This run uses the IHP SG13G2 PDK with a modified .lib file. The gates' delay, capacitance and power values were changed, so the results differ from those of the original IHP SG13G2. The other PDK files (.lef, .gds, wire RC) are unchanged.

`src/rtl/apb_pkg.sv`:
```
// Shared APB slave types: FSM state encoding, counter width,
// and the parameter legality limits checked at elaboration.
package apb_pkg;

  typedef enum logic {
    ST_IDLE   = 1'b0,
    ST_ACCESS = 1'b1
  } apb_state_e;

  localparam int WS_MIN = 0;
  localparam int WS_MAX = 15;
  localparam int CNT_W  = 4;

  localparam int DW_8  = 8;
  localparam int DW_16 = 16;
  localparam int DW_32 = 32;

  function automatic bit dw_legal(input int dw);
    return (dw == DW_8) || (dw == DW_16) || (dw == DW_32);
  endfunction

  function automatic bit ws_legal(input int ws);
    return (ws >= WS_MIN) && (ws <= WS_MAX);
  endfunction

endpackage

```
`src/rtl/apb_mem_array.sv`:
```
// Word storage with byte-lane write strobes, async clear to 0.
// Ports: clk, rst_n, we_i, idx_i, wdata_i, strb_i, rdata_o (comb read).
module apb_mem_array #(
  parameter int DATA_WIDTH = 32,
  parameter int DEPTH      = 64,
  localparam int IW = (DEPTH > 1) ? $clog2(DEPTH) : 1,
  localparam int NB = DATA_WIDTH / 8
) (
  input  logic                  clk,
  input  logic                  rst_n,
  input  logic                  we_i,
  input  logic [IW-1:0]         idx_i,
  input  logic [DATA_WIDTH-1:0] wdata_i,
  input  logic [NB-1:0]         strb_i,
  output logic [DATA_WIDTH-1:0] rdata_o
);

  logic [DATA_WIDTH-1:0] mem_q [DEPTH];

  always_ff @(posedge clk or negedge rst_n) begin
    if (!rst_n) begin
      for (int i = 0; i < DEPTH; i++) begin
        mem_q[i] <= '0;
      end
    end else if (we_i) begin
      for (int b = 0; b < NB; b++) begin
        if (strb_i[b]) begin
          mem_q[idx_i][8*b +: 8] <= wdata_i[8*b +: 8];
        end
      end
    end
  end

  assign rdata_o = mem_q[idx_i];

endmodule

```
`src/rtl/apb_mem_slave.sv`:
```
// APB memory slave with programmable wait states and range error.
// Ports: clk, rst_n, psel, penable, pwrite, paddr, pwdata, pstrb -> pready, prdata, pslverr.
module apb_mem_slave
  import apb_pkg::*;
#(
  parameter int ADDR_WIDTH  = 12,
  parameter int DATA_WIDTH  = 32,
  parameter int DEPTH       = 64,
  parameter int WAIT_STATES = 2
) (
  input  logic                    clk,
  input  logic                    rst_n,
  input  logic                    psel,
  input  logic                    penable,
  input  logic                    pwrite,
  input  logic [ADDR_WIDTH-1:0]   paddr,
  input  logic [DATA_WIDTH-1:0]   pwdata,
  input  logic [DATA_WIDTH/8-1:0] pstrb,
  output logic                    pready,
  output logic [DATA_WIDTH-1:0]   prdata,
  output logic                    pslverr
);

  localparam int NB  = DATA_WIDTH / 8;
  localparam int OFF = (NB > 1) ? $clog2(NB) : 0;
  localparam int WIW = ADDR_WIDTH - OFF;
  localparam int IW  = (DEPTH > 1) ? $clog2(DEPTH) : 1;

  localparam logic [CNT_W-1:0] WS_CNT = CNT_W'(WAIT_STATES);
  localparam logic [CNT_W:0]   WS_EXT = (CNT_W+1)'(WAIT_STATES);

  if (!dw_legal(DATA_WIDTH)) begin : g_bad_dw
    $error("apb_mem_slave: DATA_WIDTH must be 8, 16 or 32");
  end
  if (!ws_legal(WAIT_STATES)) begin : g_bad_ws
    $error("apb_mem_slave: WAIT_STATES must be 0..15");
  end
  if (DEPTH < 1) begin : g_bad_depth
    $error("apb_mem_slave: DEPTH must be >= 1");
  end
  if (WIW < IW || WIW > 32) begin : g_bad_aw
    $error("apb_mem_slave: ADDR_WIDTH cannot address DEPTH words");
  end

  apb_state_e            state_q, state_d;
  logic [CNT_W-1:0]      cnt_q, cnt_d;
  logic                  pready_q, pready_d;
  logic                  pslverr_q, pslverr_d;
  logic [DATA_WIDTH-1:0] prdata_q, prdata_d;

  logic [WIW-1:0]        widx;
  logic                  in_rng;
  logic                  mem_we;
  logic                  hit;
  logic [DATA_WIDTH-1:0] mem_rdata;
  logic [DATA_WIDTH-1:0] rd_val;

  assign widx   = paddr[ADDR_WIDTH-1:OFF];
  assign in_rng = 32'(widx) < 32'(DEPTH);

  if (OFF > 0) begin : g_lo
    logic unused_lo;
    assign unused_lo = ^paddr[OFF-1:0];
  end

  // Last wait cycle: the counter is one short of WAIT_STATES, so
  // pready rises after edge T0+WAIT_STATES.
  assign hit = ({1'b0, cnt_q} + 1'b1) == WS_EXT;

  assign rd_val = (in_rng && !pwrite) ? mem_rdata : '0;

  apb_mem_array #(
    .DATA_WIDTH (DATA_WIDTH),
    .DEPTH      (DEPTH)
  ) u_mem (
    .clk     (clk),
    .rst_n   (rst_n),
    .we_i    (mem_we),
    .idx_i   (widx[IW-1:0]),
    .wdata_i (pwdata),
    .strb_i  (pstrb),
    .rdata_o (mem_rdata)
  );

  always_ff @(posedge clk or negedge rst_n) begin
    if (!rst_n) begin
      state_q   <= ST_IDLE;
      cnt_q     <= '0;
      pready_q  <= 1'b0;
      pslverr_q <= 1'b0;
      prdata_q  <= '0;
    end else begin
      state_q   <= state_d;
      cnt_q     <= cnt_d;
      pready_q  <= pready_d;
      pslverr_q <= pslverr_d;
      prdata_q  <= prdata_d;
    end
  end

  always_comb begin
    state_d   = state_q;
    cnt_d     = cnt_q;
    pready_d  = 1'b0;
    pslverr_d = 1'b0;
    prdata_d  = '0;
    mem_we    = 1'b0;
    unique case (state_q)
      ST_IDLE: begin
        if (psel && !penable) begin
          state_d = ST_ACCESS;
          cnt_d   = '0;
          // Zero wait states: complete in the first access cycle.
          if (WAIT_STATES == 0) begin
            pready_d  = 1'b1;
            pslverr_d = !in_rng;
            prdata_d  = rd_val;
          end
        end
      end
      ST_ACCESS: begin
        if (!psel) begin
          state_d = ST_IDLE;
          cnt_d   = '0;
        end else if (pready_q) begin
          state_d = ST_IDLE;
          cnt_d   = '0;
          mem_we  = penable && pwrite && in_rng;
        end else if (penable) begin
          if (cnt_q != WS_CNT) begin
            cnt_d = cnt_q + 1'b1;
          end
          if (hit) begin
            pready_d  = 1'b1;
            pslverr_d = !in_rng;
            prdata_d  = rd_val;
          end
        end
      end
      default: begin
        state_d = ST_IDLE;
        cnt_d   = '0;
      end
    endcase
  end

  assign pready  = pready_q;
  assign pslverr = pslverr_q;
  assign prdata  = prdata_q;

endmodule

```
`config.mk`:
```
export PLATFORM = ihp-sg13g2
export DESIGN_NAME = apb_mem_slave
export DESIGN_NICKNAME = d
export VERILOG_FILES = /design/src/rtl/apb_pkg.sv /design/src/rtl/apb_mem_array.sv /design/src/rtl/apb_mem_slave.sv
export SDC_FILE = /design/constraint.sdc
export NUM_CORES = 2
export LEC_CHECK = 0
export ABC_AREA = 1
export ABC_CLOCK_PERIOD_IN_PS = 1200
export BUFFER_PORTS_ARGS = -buffer_cell sg13g2_buf_1
export CORE_ASPECT_RATIO = 2
export CORE_MARGIN = 25
export CORE_UTILIZATION = 50
export DETAILED_ROUTE_END_ITERATION = 12
export LIB_FILES = /design/modified/sg13g2_stdcell_typ_1p20V_25C.lib
export PLACE_DENSITY = 0.73
export SETUP_SLACK_MARGIN = 0.05
export SKIP_CTS_REPAIR_TIMING = 1
export SLEW_MARGIN = 20
export SYNTH_ARGS = -nofsm -noshare
export SYNTH_HDL_FRONTEND = slang
export SYNTH_SLANG_ARGS = --single-unit
export TNS_END_PERCENT = 50
```
`constraint.sdc`:
```
create_clock -name clk -period 1.2 [get_ports clk]
set_clock_uncertainty 0.05 [all_clocks]
set_input_delay 0.06 -clock clk [delete_from_list [all_inputs] [get_ports clk]]
set_output_delay 0.06 -clock clk [all_outputs]
set_load 0.02 [all_outputs]
```
`ihp-sg13g2_excerpts/config.mk`:
```
# Some lines of ihp-sg13g2/config.mk
# The design's config.mk overrides what is set with ?=.
export DONT_USE_CELLS += \
sg13g2_lgcp_1 \
sg13g2_sighold \
sg13g2_slgcp_1 \
sg13g2_dfrbp_2
export IO_PLACER_V ?= Metal2
export IO_PLACER_H ?= Metal3
export CORE_MARGIN ?= 17.5
export PLACE_DENSITY ?= 0.65
export MIN_ROUTING_LAYER    ?= Metal2
export MAX_ROUTING_LAYER    ?= Metal5
```
`ihp-sg13g2_excerpts/tech.lef`:
```
# Some lines of ihp-sg13g2/lef/sg13g2_tech.lef
LAYER Metal2
  TYPE ROUTING ;
  DIRECTION VERTICAL ;
  PITCH 0.48 ;
  WIDTH 0.20 ;
END Metal2
LAYER Metal3
  TYPE ROUTING ;
  DIRECTION HORIZONTAL ;
  PITCH 0.42 ;
  WIDTH 0.20 ;
END Metal3
LAYER Metal4
  TYPE ROUTING ;
  DIRECTION VERTICAL ;
  PITCH 0.48 ;
  WIDTH 0.20 ;
END Metal4
LAYER Metal5
  TYPE ROUTING ;
  DIRECTION HORIZONTAL ;
  PITCH 0.42 ;
  WIDTH 0.20 ;
END Metal5
# Some lines of ihp-sg13g2/lef/sg13g2_stdcell.lef
SITE CoreSite
  CLASS CORE ;
  SIZE 0.48 BY 3.78 ;
END CoreSite
```
`ihp-sg13g2_excerpts/setRC.tcl`:
```
# Some lines of ihp-sg13g2/setRC.tcl
# kohm/um and pF/um, for estimates until the routed wires are extracted.
set_layer_rc -layer Metal2 -resistance 2.53519E-03 -capacitance 1.69121E-04
set_layer_rc -layer Metal3 -resistance 1.54329E-03 -capacitance 1.82832E-04
set_layer_rc -layer Metal4 -resistance 6.31424E-04 -capacitance 1.66454E-04
set_layer_rc -layer Metal5 -resistance 6.84051E-04 -capacitance 8.57431E-05
set_wire_rc -signal -resistance 2.07259E-03 -capacitance 1.73072E-04
set_wire_rc -clock -resistance 2.48603E-03 -capacitance 1.44812E-04
```
`ihp-sg13g2_excerpts/modified/cells.lib`:
```
/* Modified .lib (not the original IHP SG13G2 values) */
/* An excerpt, not the whole library; the values are the modified ones that the flow read. Cells:
   for some kinds of gate, the type with the most instances after synthesis. Some cells of the worst
   setup path after layout are included. Some of that path's arcs have their delay table, with only
   the index points near the path's slews and loads. Where several tables fit an arc's edges, the
   slowest sets its delay; tables that set no delay on this path are left out. The other tables are
   samples, cut to their first index points. Other cells, attributes and tables are omitted. */
/* /design/modified/sg13g2_stdcell_typ_1p20V_25C.lib (modified) */
library (sg13g2_stdcell_typ_1p20V_25C) {
  delay_model : table_lookup;
  capacitive_load_unit (1,pf);
  leakage_power_unit : "1pW";
  time_unit : "1ns";
  voltage_unit : "1V";
  input_threshold_pct_fall : 50;
  input_threshold_pct_rise : 50;
  nom_voltage : 1.2;
  output_threshold_pct_fall : 50;
  output_threshold_pct_rise : 50;
  slew_lower_threshold_pct_fall : 20;
  slew_lower_threshold_pct_rise : 20;
  slew_upper_threshold_pct_fall : 80;
  slew_upper_threshold_pct_rise : 80;
  power_lut_template (POWER_7x7ds1) {
    variable_1 : input_transition_time;
    variable_2 : total_output_net_capacitance;
  }
  lu_table_template (TIMING_DELAY_7x7ds1) {
    variable_1 : input_net_transition;
    variable_2 : total_output_net_capacitance;
  }
  power_lut_template (passive_POWER_7x1ds1) {
    variable_1 : input_transition_time;
  }
  cell (sg13g2_a21oi_1) {
    area : 9.072;
    cell_leakage_power : 92.7264;
    pin (Y) {
      direction : "output";
      function : "!((A1*A2)+B1)";
      max_capacitance : 0.3;
      timing () {
        related_pin : "B1";
        timing_sense : negative_unate;
        timing_type : combinational;
        when : "(A1 * !A2)";
        cell_rise (TIMING_DELAY_7x7ds1) {
          index_1 ("0.0186, 0.0966");
          index_2 ("0.001, 0.0234");
          values ( \
            "0.0407117, 0.163651", \
            "0.0657563, 0.196069" \
          );
        }
      }
    }
    pin (A1) {
      direction : "input";
      capacitance : 0.00319476;
      rise_capacitance : 0.00316508;
      fall_capacitance : 0.00322444;
    }
    pin (A2) {
      direction : "input";
      capacitance : 0.00323246;
      rise_capacitance : 0.00328157;
      fall_capacitance : 0.00318335;
    }
    pin (B1) {
      direction : "input";
      capacitance : 0.00305099;
      rise_capacitance : 0.00312573;
      fall_capacitance : 0.00297626;
    }
  }
  cell (sg13g2_and3_2) {
    area : 12.7008;
    cell_leakage_power : 244.405;
    pin (X) {
      direction : "output";
      function : "(A*B*C)";
      max_capacitance : 0.6;
      timing () {
        related_pin : "A";
        timing_sense : positive_unate;
        timing_type : combinational;
        cell_rise (TIMING_DELAY_7x7ds1) {
          index_1 ("0.0186, 0.0966, 0.174");
          index_2 ("0.001, 0.0468, 0.078");
          values ( \
            "0.0885266, 0.158505, 0.194665", \
            "0.115882, 0.186387, 0.222285", \
            "0.137578, 0.209318, 0.245323" \
          );
        }
      }
    }
    pin (A) {
      direction : "input";
      capacitance : 0.00232456;
      rise_capacitance : 0.00232116;
      fall_capacitance : 0.00232795;
    }
    pin (B) {
      direction : "input";
      capacitance : 0.0022968;
      rise_capacitance : 0.00233946;
      fall_capacitance : 0.00225415;
    }
    pin (C) {
      direction : "input";
      capacitance : 0.00230033;
      rise_capacitance : 0.00235322;
      fall_capacitance : 0.00224745;
    }
  }
  cell (sg13g2_buf_2) {
    area : 9.072;
    pin (X) {
      direction : "output";
      function : "A";
      max_capacitance : 0.6;
      timing () {
        related_pin : "A";
        timing_sense : positive_unate;
        timing_type : combinational;
        cell_rise (TIMING_DELAY_7x7ds1) {
          index_1 ("0.0186, 0.0966, 0.174");
          index_2 ("0.001, 0.0468, 0.078");
          values ( \
            "0.0409299, 0.0921275, 0.124076", \
            "0.0682611, 0.120248, 0.152161", \
            "0.0859451, 0.139013, 0.170975" \
          );
        }
      }
    }
    pin (A) {
      direction : "input";
      capacitance : 0.00288119;
      rise_capacitance : 0.0029293;
      fall_capacitance : 0.00283307;
    }
  }
  cell (sg13g2_buf_8) {
    area : 23.5872;
    cell_leakage_power : 720.398;
    pin (X) {
      direction : "output";
      function : "A";
      max_capacitance : 2.4;
      timing () {
        related_pin : "A";
        timing_sense : positive_unate;
        timing_type : combinational;
        cell_rise (TIMING_DELAY_7x7ds1) {
          index_1 ("0.0186, 0.0966");
          index_2 ("0.001, 0.1872, 0.312");
          values ( \
            "0.0407854, 0.093959, 0.125982", \
            "0.0683853, 0.122417, 0.154331" \
          );
        }
      }
      internal_power () {
        related_pin : "A";
        rise_power (POWER_7x7ds1) {
          index_1 ("0.0186, 0.0966, 0.174");
          index_2 ("0.001, 0.1872");
          values ( \
            "0.0605258, 0.0674481", \
            "0.0593336, 0.0641235", \
            "0.0600786, 0.063121" \
          );
        }
      }
    }
    pin (A) {
      direction : "input";
      capacitance : 0.00942236;
      rise_capacitance : 0.00957974;
      fall_capacitance : 0.00926499;
    }
  }
  cell (sg13g2_dfrbpq_1) {
    area : 48.9888;
    cell_leakage_power : 357.361;
    pin (Q) {
      direction : "output";
      function : "IQ";
      max_capacitance : 0.3;
    }
    pin (CLK) {
      direction : "input";
      capacitance : 0.0034621;
      rise_capacitance : 0.00371169;
      fall_capacitance : 0.00317091;
      internal_power () {
        rise_power (passive_POWER_7x1ds1) {
          index_1 ("0.0186, 0.0966, 0.174");
          values ( \
            "0.0197738, 0.0190823, 0.0191296" \
          );
        }
      }
    }
    pin (D) {
      direction : "input";
      capacitance : 0.00177452;
      rise_capacitance : 0.00176191;
      fall_capacitance : 0.00178715;
    }
    pin (RESET_B) {
      direction : "input";
      capacitance : 0.00635832;
      rise_capacitance : 0.00637074;
      fall_capacitance : 0.00634798;
    }
    ff (IQ,IQN) {
      clear : "RESET_B'";
      clocked_on : "CLK";
      next_state : "D";
    }
  }
  cell (sg13g2_dfrbpq_2) {
    area : 50.8032;
    pin (Q) {
      direction : "output";
      function : "IQ";
      max_capacitance : 0.6;
      timing () {
        related_pin : "CLK";
        timing_sense : non_unate;
        timing_type : rising_edge;
        cell_rise (TIMING_DELAY_7x7ds1) {
          index_1 ("0.0186, 0.0966");
          index_2 ("0.001, 0.0468");
          values ( \
            "0.147382, 0.210536", \
            "0.180425, 0.243571" \
          );
        }
      }
    }
    pin (CLK) {
      direction : "input";
      capacitance : 0.00347382;
      rise_capacitance : 0.00372384;
      fall_capacitance : 0.00318214;
    }
    pin (D) {
      direction : "input";
      capacitance : 0.0017791;
      rise_capacitance : 0.00176666;
      fall_capacitance : 0.00179155;
    }
    pin (RESET_B) {
      direction : "input";
      capacitance : 0.0064134;
      rise_capacitance : 0.00642635;
      fall_capacitance : 0.00640261;
    }
    ff (IQ,IQN) {
      clear : "RESET_B'";
      clocked_on : "CLK";
      next_state : "D";
    }
  }
  cell (sg13g2_inv_1) {
    area : 5.4432;
    cell_leakage_power : 40.322;
    pin (Y) {
      direction : "output";
      function : "!(A)";
      max_capacitance : 0.3;
    }
    pin (A) {
      direction : "input";
      capacitance : 0.0031542;
      rise_capacitance : 0.00321112;
      fall_capacitance : 0.00309728;
    }
  }
  cell (sg13g2_inv_8) {
    area : 18.144;
    pin (Y) {
      direction : "output";
      function : "!(A)";
      max_capacitance : 2.4;
      timing () {
        related_pin : "A";
        timing_sense : negative_unate;
        timing_type : combinational;
        cell_rise (TIMING_DELAY_7x7ds1) {
          index_1 ("0.0966, 0.174");
          index_2 ("0.001, 0.1872");
          values ( \
            "0.0240397, 0.101612", \
            "0.0292826, 0.12853" \
          );
        }
      }
    }
    pin (A) {
      direction : "input";
      capacitance : 0.0246958;
      rise_capacitance : 0.0251373;
      fall_capacitance : 0.0242542;
    }
  }
  cell (sg13g2_nand2_1) {
    area : 7.2576;
    cell_leakage_power : 111.306;
    pin (Y) {
      direction : "output";
      function : "!(A*B)";
      max_capacitance : 0.3;
    }
    pin (A) {
      direction : "input";
      capacitance : 0.00291479;
      rise_capacitance : 0.00295692;
      fall_capacitance : 0.00287266;
    }
    pin (B) {
      direction : "input";
      capacitance : 0.0030079;
      rise_capacitance : 0.00312699;
      fall_capacitance : 0.0028888;
    }
  }
  cell (sg13g2_nand2_2) {
    area : 10.8864;
    pin (Y) {
      direction : "output";
      function : "!(A*B)";
      max_capacitance : 0.6;
      timing () {
        related_pin : "B";
        timing_sense : negative_unate;
        timing_type : combinational;
        cell_fall (TIMING_DELAY_7x7ds1) {
          index_1 ("0.0186, 0.0966");
          index_2 ("0.001, 0.0468");
          values ( \
            "0.0342106, 0.135849", \
            "0.0585026, 0.173556" \
          );
        }
      }
    }
    pin (A) {
      direction : "input";
      capacitance : 0.00564754;
      rise_capacitance : 0.00574106;
      fall_capacitance : 0.00555402;
    }
    pin (B) {
      direction : "input";
      capacitance : 0.00577026;
      rise_capacitance : 0.00601183;
      fall_capacitance : 0.00552869;
    }
  }
  cell (sg13g2_nor2_1) {
    area : 7.2576;
    cell_leakage_power : 92.8743;
    pin (Y) {
      direction : "output";
      function : "!(A+B)";
      max_capacitance : 0.3;
      internal_power () {
        related_pin : "B";
        rise_power (POWER_7x7ds1) {
          index_1 ("0.0186, 0.0966, 0.174");
          index_2 ("0.001, 0.0234, 0.039");
          values ( \
            "0.00341378, 0.00405229, 0.00405612", \
            "0.00328629, 0.00366519, 0.00371947", \
            "0.00352179, 0.00363139, 0.00366048" \
          );
        }
      }
    }
    pin (A) {
      direction : "input";
      capacitance : 0.00279743;
      rise_capacitance : 0.00277121;
      fall_capacitance : 0.00282365;
    }
    pin (B) {
      direction : "input";
      capacitance : 0.00268554;
      rise_capacitance : 0.00275335;
      fall_capacitance : 0.00261771;
    }
  }
  cell (sg13g2_nor2_2) {
    area : 10.8864;
    pin (Y) {
      direction : "output";
      function : "!(A+B)";
      max_capacitance : 0.3;
      timing () {
        related_pin : "B";
        timing_sense : negative_unate;
        timing_type : combinational;
        cell_rise (TIMING_DELAY_7x7ds1) {
          index_1 ("0.0186, 0.0966, 0.174");
          index_2 ("0.001, 0.0234");
          values ( \
            "0.0257805, 0.0824333", \
            "0.0428155, 0.110591", \
            "0.0515812, 0.134139" \
          );
        }
      }
    }
    pin (A) {
      direction : "input";
      capacitance : 0.00533905;
      rise_capacitance : 0.00529699;
      fall_capacitance : 0.00538112;
    }
    pin (B) {
      direction : "input";
      capacitance : 0.00515597;
      rise_capacitance : 0.00529103;
      fall_capacitance : 0.00502091;
    }
  }
  cell (sg13g2_o21ai_1) {
    area : 9.072;
    cell_leakage_power : 146.902;
    pin (Y) {
      direction : "output";
      function : "!((A1+A2)*B1)";
      max_capacitance : 0.3;
      timing () {
        related_pin : "A1";
        timing_sense : negative_unate;
        timing_type : combinational;
        cell_rise (TIMING_DELAY_7x7ds1) {
          index_1 ("0.0186, 0.0966, 0.174");
          index_2 ("0.001, 0.0234, 0.039");
          values ( \
            "0.05481, 0.183374, 0.271407", \
            "0.0781856, 0.209946, 0.298211", \
            "0.0933849, 0.232687, 0.321275" \
          );
        }
      }
    }
    pin (A1) {
      direction : "input";
      capacitance : 0.00428187;
      rise_capacitance : 0.00439951;
      fall_capacitance : 0.00416423;
    }
    pin (A2) {
      direction : "input";
      capacitance : 0.00424256;
      rise_capacitance : 0.00447998;
      fall_capacitance : 0.00400515;
    }
    pin (B1) {
      direction : "input";
      capacitance : 0.00407623;
      rise_capacitance : 0.00419052;
      fall_capacitance : 0.00396194;
    }
  }
}
```
# results with the modified .lib
Cells and area after synthesis, for the excerpt's cell types
instances and area
  cell type         count  total area (um2)
  nor2_1            2583   18746.4
  dfrbpq_1          2087   102239.6
  nand2_1           1195   8672.8
  o21ai_1           957    8681.9
  a21oi_1           950    8618.4
  inv_1             753    4098.7
  buf_8             542    12784.3
  nor2_2            436    4746.5
  nand2_2           412    4485.2
  buf_2             81     734.8
  inv_8             5      90.7
  and3_2            1      12.7
  other types (13)  2834   34743.9
  total             12836  208656.0

Slew, load and delay along the final worst setup path
With extracted wires. A load is pins plus wire; the timer also models wire resistance, so a delay can differ from the table's value at that load.

start of the path
  kind = reg-to-reg
  clock arrival at the launching flip-flop = 0.3193 ns

arcs
  cell type  timing arc  edge in and out  input wire delay (ns)  input slew (ns)  fanout  load (pF)  cell delay (ns)  arrival at the output (ns)
  dfrbpq_2   CLK -> Q    rise -> rise     0.0000                 0.0199           2       0.0140     0.1657           0.4850
  nand2_2    A -> Y      rise -> fall     0.0002                 0.0367           1       0.0064     0.0460           0.5313
  nor3_2     B -> Y      fall -> rise     0.0000                 0.0346           1       0.0095     0.0894           0.6208
  nand2_2    B -> Y      rise -> fall     0.0001                 0.0788           1       0.0291     0.1213           0.7422
  inv_8      A -> Y      fall -> rise     0.0006                 0.1126           4       0.1024     0.0662           0.8090
  nand2_2    B -> Y      rise -> fall     0.0070                 0.0631           1       0.0116     0.0732           0.8892
  buf_8      A -> X      fall -> fall     0.0001                 0.0540           3       0.0417     0.0684           0.9577
  buf_16     A -> X      fall -> fall     0.0015                 0.0229           8       0.1509     0.0604           1.0196
  buf_2      A -> X      fall -> fall     0.0100                 0.0378           1       0.0232     0.0727           1.1024
  buf_16     A -> X      fall -> fall     0.0004                 0.0348           4       0.0304     0.0554           1.1582
  nor2_2     B -> Y      fall -> rise     0.0006                 0.0161           1       0.0102     0.0484           1.2072
  buf_8      A -> X      rise -> rise     0.0001                 0.0483           7       0.0549     0.0658           1.2731
  buf_2      A -> X      rise -> rise     0.0016                 0.0295           4       0.0224     0.0685           1.3433
  nor2_1     B -> Y      rise -> fall     0.0003                 0.0404           1       0.0070     0.0361           1.3797
  a21oi_1    B1 -> Y     fall -> rise     0.0001                 0.0297           1       0.0090     0.0886           1.4683

at the end point
  arrival time = 1.4685 ns
  data required time = 1.3393 ns
  setup slack = -0.1292 ns

# results with the modified .lib
==> out/qor.yml <==
worst_setup_path:
  reg2reg_from: "pready"
  startpoint: "pready"
  crit_chain: "nand2_2, nor3_2, nand2_2, inv_8, nand2_2, buf_8, buf_16, buf_2, buf_16, nor2_2, buf_8, buf_2, nor2_1, a21oi_1"
  crit_path_end_kind: "register"
  crit_required_ns: 1.34
  crit_fanout: 8
  crit_family: "buffers and inverters"
  cp-start-kind: "register"
  max_stage_delay_ns: 0.17
  crit_buf_inv: 7
  r2r_end: "u_mem.mem_q[300]"
  cp.depth: 14
  crit_arrival_ns: 1.47
  rrSetupSlack_ns: -0.13
  path_common_cell: "nand2_2"
  rr_worst_depth: 14
  crit_end: "u_mem.mem_q[300]"
  slowest_stage: "dfrbpq_2"
  critPathKind: "register to register"
clock_network:
  clockBufferDepth: 4
  insertion_delay_ns: 0.32
  cts-buffers-inserted: 334
  clkSlewWorstSetupHoldPaths_ns: 0.02
  htreeDepth: 6
  clockRootBuffer: "buf_16"
  clock-sinks: 2087
  cts_tree: "built"
placed_design:
  dpl_cell_area_mm2: 0.219
  dp.cells: 14693
  pre_cts_slack_ns: -0.469
  io_buffers: 84
  gp_congestion: 0.550
  post-dp-hpwl_mm: 421
route:
  wire_per_inst_um: 35.3
  num_vias: 100703
  dr.pass1.iters: 6
  via_per_inst: 6.61
  postRouteAntennaNets: 0
  routed_wl_mm: 538
  drcViolationCount: 0
  drtIter0Drc: 9271
synthesis:
  synthCells: 12836
  syn-cell-area_mm2: 0.209
  synth-seq-cells: 2087
  netlist.area_leader.share: 0.490
  synth_largest_area_cell: "dfrbpq_1"
  synth.distinct_cells: 25
  avgSynthCellArea_um2: 16.3
  synth_area_leaders: "dfrbpq_1 49%, nor2_1 9.0%, nor2b_1 6.5%"
  synth_nets: 12889
  ys_seq_area_frac: 0.490
  synth_warnings: 1
grt:
  grt_usage: 0.136
  grt_pass1_vias: 90006
  grt-ovfl-total: 0
  grt_pass1_wl_mm: 751
  antenna_found_initial: 7
  grt_max_degree: 9
hold_path:
  hp-class: "input port to register"
  whs_path_depth: 5
timing:
  worst_pin_slew_ns: 0.369
  post-route-min-period_ns: 1.33
  hold_viol: 0
  drv_slew: 0
  fin_hold_ws_ns: 0.186
  timing.fmax_mhz: 752
  setup_violations: 1530
  rsz0062_at_grt: "true"
  relSlewSlack: 0.853
  setup_slack_ns: -0.129
  post-route-period-util: 1.11
  drv_fanout: 0
die:
  pin_count: 87
  core-area_mm2: 0.415
  dieWidth_um: 507
  start_util: 0.502
  die_area_mm2: 0.488
  n_tap_cell: 0
  rows: 241
  dieHeight_um: 964
outcome:
  violations: "setup timing"
  status: "complete, but fails checks"
finish:
  drive_above_1_share: 0.228
  areaGrowthSynthToFinish_pct: 16.1
  fin_area_mm2: 0.242
  num_antenna_cells: 0
  final_core_util: 0.583
  instances_no_fill: 15242
  nets: 15261
power:
  ir_drop_mv: 140
  power_density_mw_per_mm2: 1120
  p_leak_nw: 14300
job:
  drv_cap: 0
worst min-delay path, delay by kind of cell:
family        cells  cell delay [ns]
buf+inv           3             0.36
simple gates      2             0.07
power by group:
part,switching (mW),internal [mW]
clock network,25.2,73.6
registers,0.0101,165
logic,4.75,3.46
total,30.0,242
cell type report:
type	count	area [um2]
repair buffers	3165	41900
clock buffers	369	16700
flip-flops and latches	2087	102000
clock inverters	1	5.44
multi-input cells	8819	76800
fillers	21115	173000
inverters	801	4540
routing by layer:
metal / GRT usage / vias to the layer above / wire length [um]
Metal4: 0.0356 / 49 / 75500
Metal2: 0.370 / 47786 / 280000
Metal1: - / 46689 / -
Metal3: 0.162 / 6179 / 182000
Metal5: 0 / - / 366
placed cells by master, fill, tap and decap left out, drive strengths merged:
cell,count
nor2b,1527
dlygate4sd3,46
dfrbpq,2087
nand3,7
nor4,1
buf,3488
nand2,1607
o21ai,957
inv,802
a21oi,1099
nand4,2
nor2,3019
and3,1
nor3,599
how the worst min path moves through the flow:
stage	startpoint	endpoint	slack, ns
after detailed placement	u_mem.mem_q[669]	u_mem.mem_q[669]	0.20
final	paddr[11]	pslverr	0.19
after CTS	pwdata[2]	u_mem.mem_q[1634]	-0.31
after global placement	u_mem.mem_q[29]	u_mem.mem_q[29]	0.19
after global routing	paddr[9]	pslverr	0.005
after floorplan	rst_n	cnt_q[0]	0.1
synth_stat cells, drive strengths merged:
master	count
nand2	1607
inv	801
nor2	3019
a21oi	1099
and3	1
nor4	1
nor2b	1527
o21ai	957
nand4	2
buf	1129
dfrbpq	2087
nor3	599
nand3	7
stage by stage:
stage                     power [mW]  TNS, ns
after floorplan                  170        0
after global placement           174  -281.70
after detailed placement         174  -286.42
after CTS                        271  -173.86
after global routing             274  -220.49
final                            272   -55.31
state kept, by name (all words and copies together), names as in the netlist:
signal	count
cnt_q	4
u_mem.mem_q	2048
pready	1
pslverr	1
state_q	1
prdata	32
logic make-up after synthesis:
kind of cell | after synthesis | share of synthesized area
simple gates | 6763 | 0.269
flops | 2087 | 0.490
compound gates | 2056 | 0.0933
buf+inv | 1930 | 0.147
Note: power is estimated with default switching activity, not from simulation.
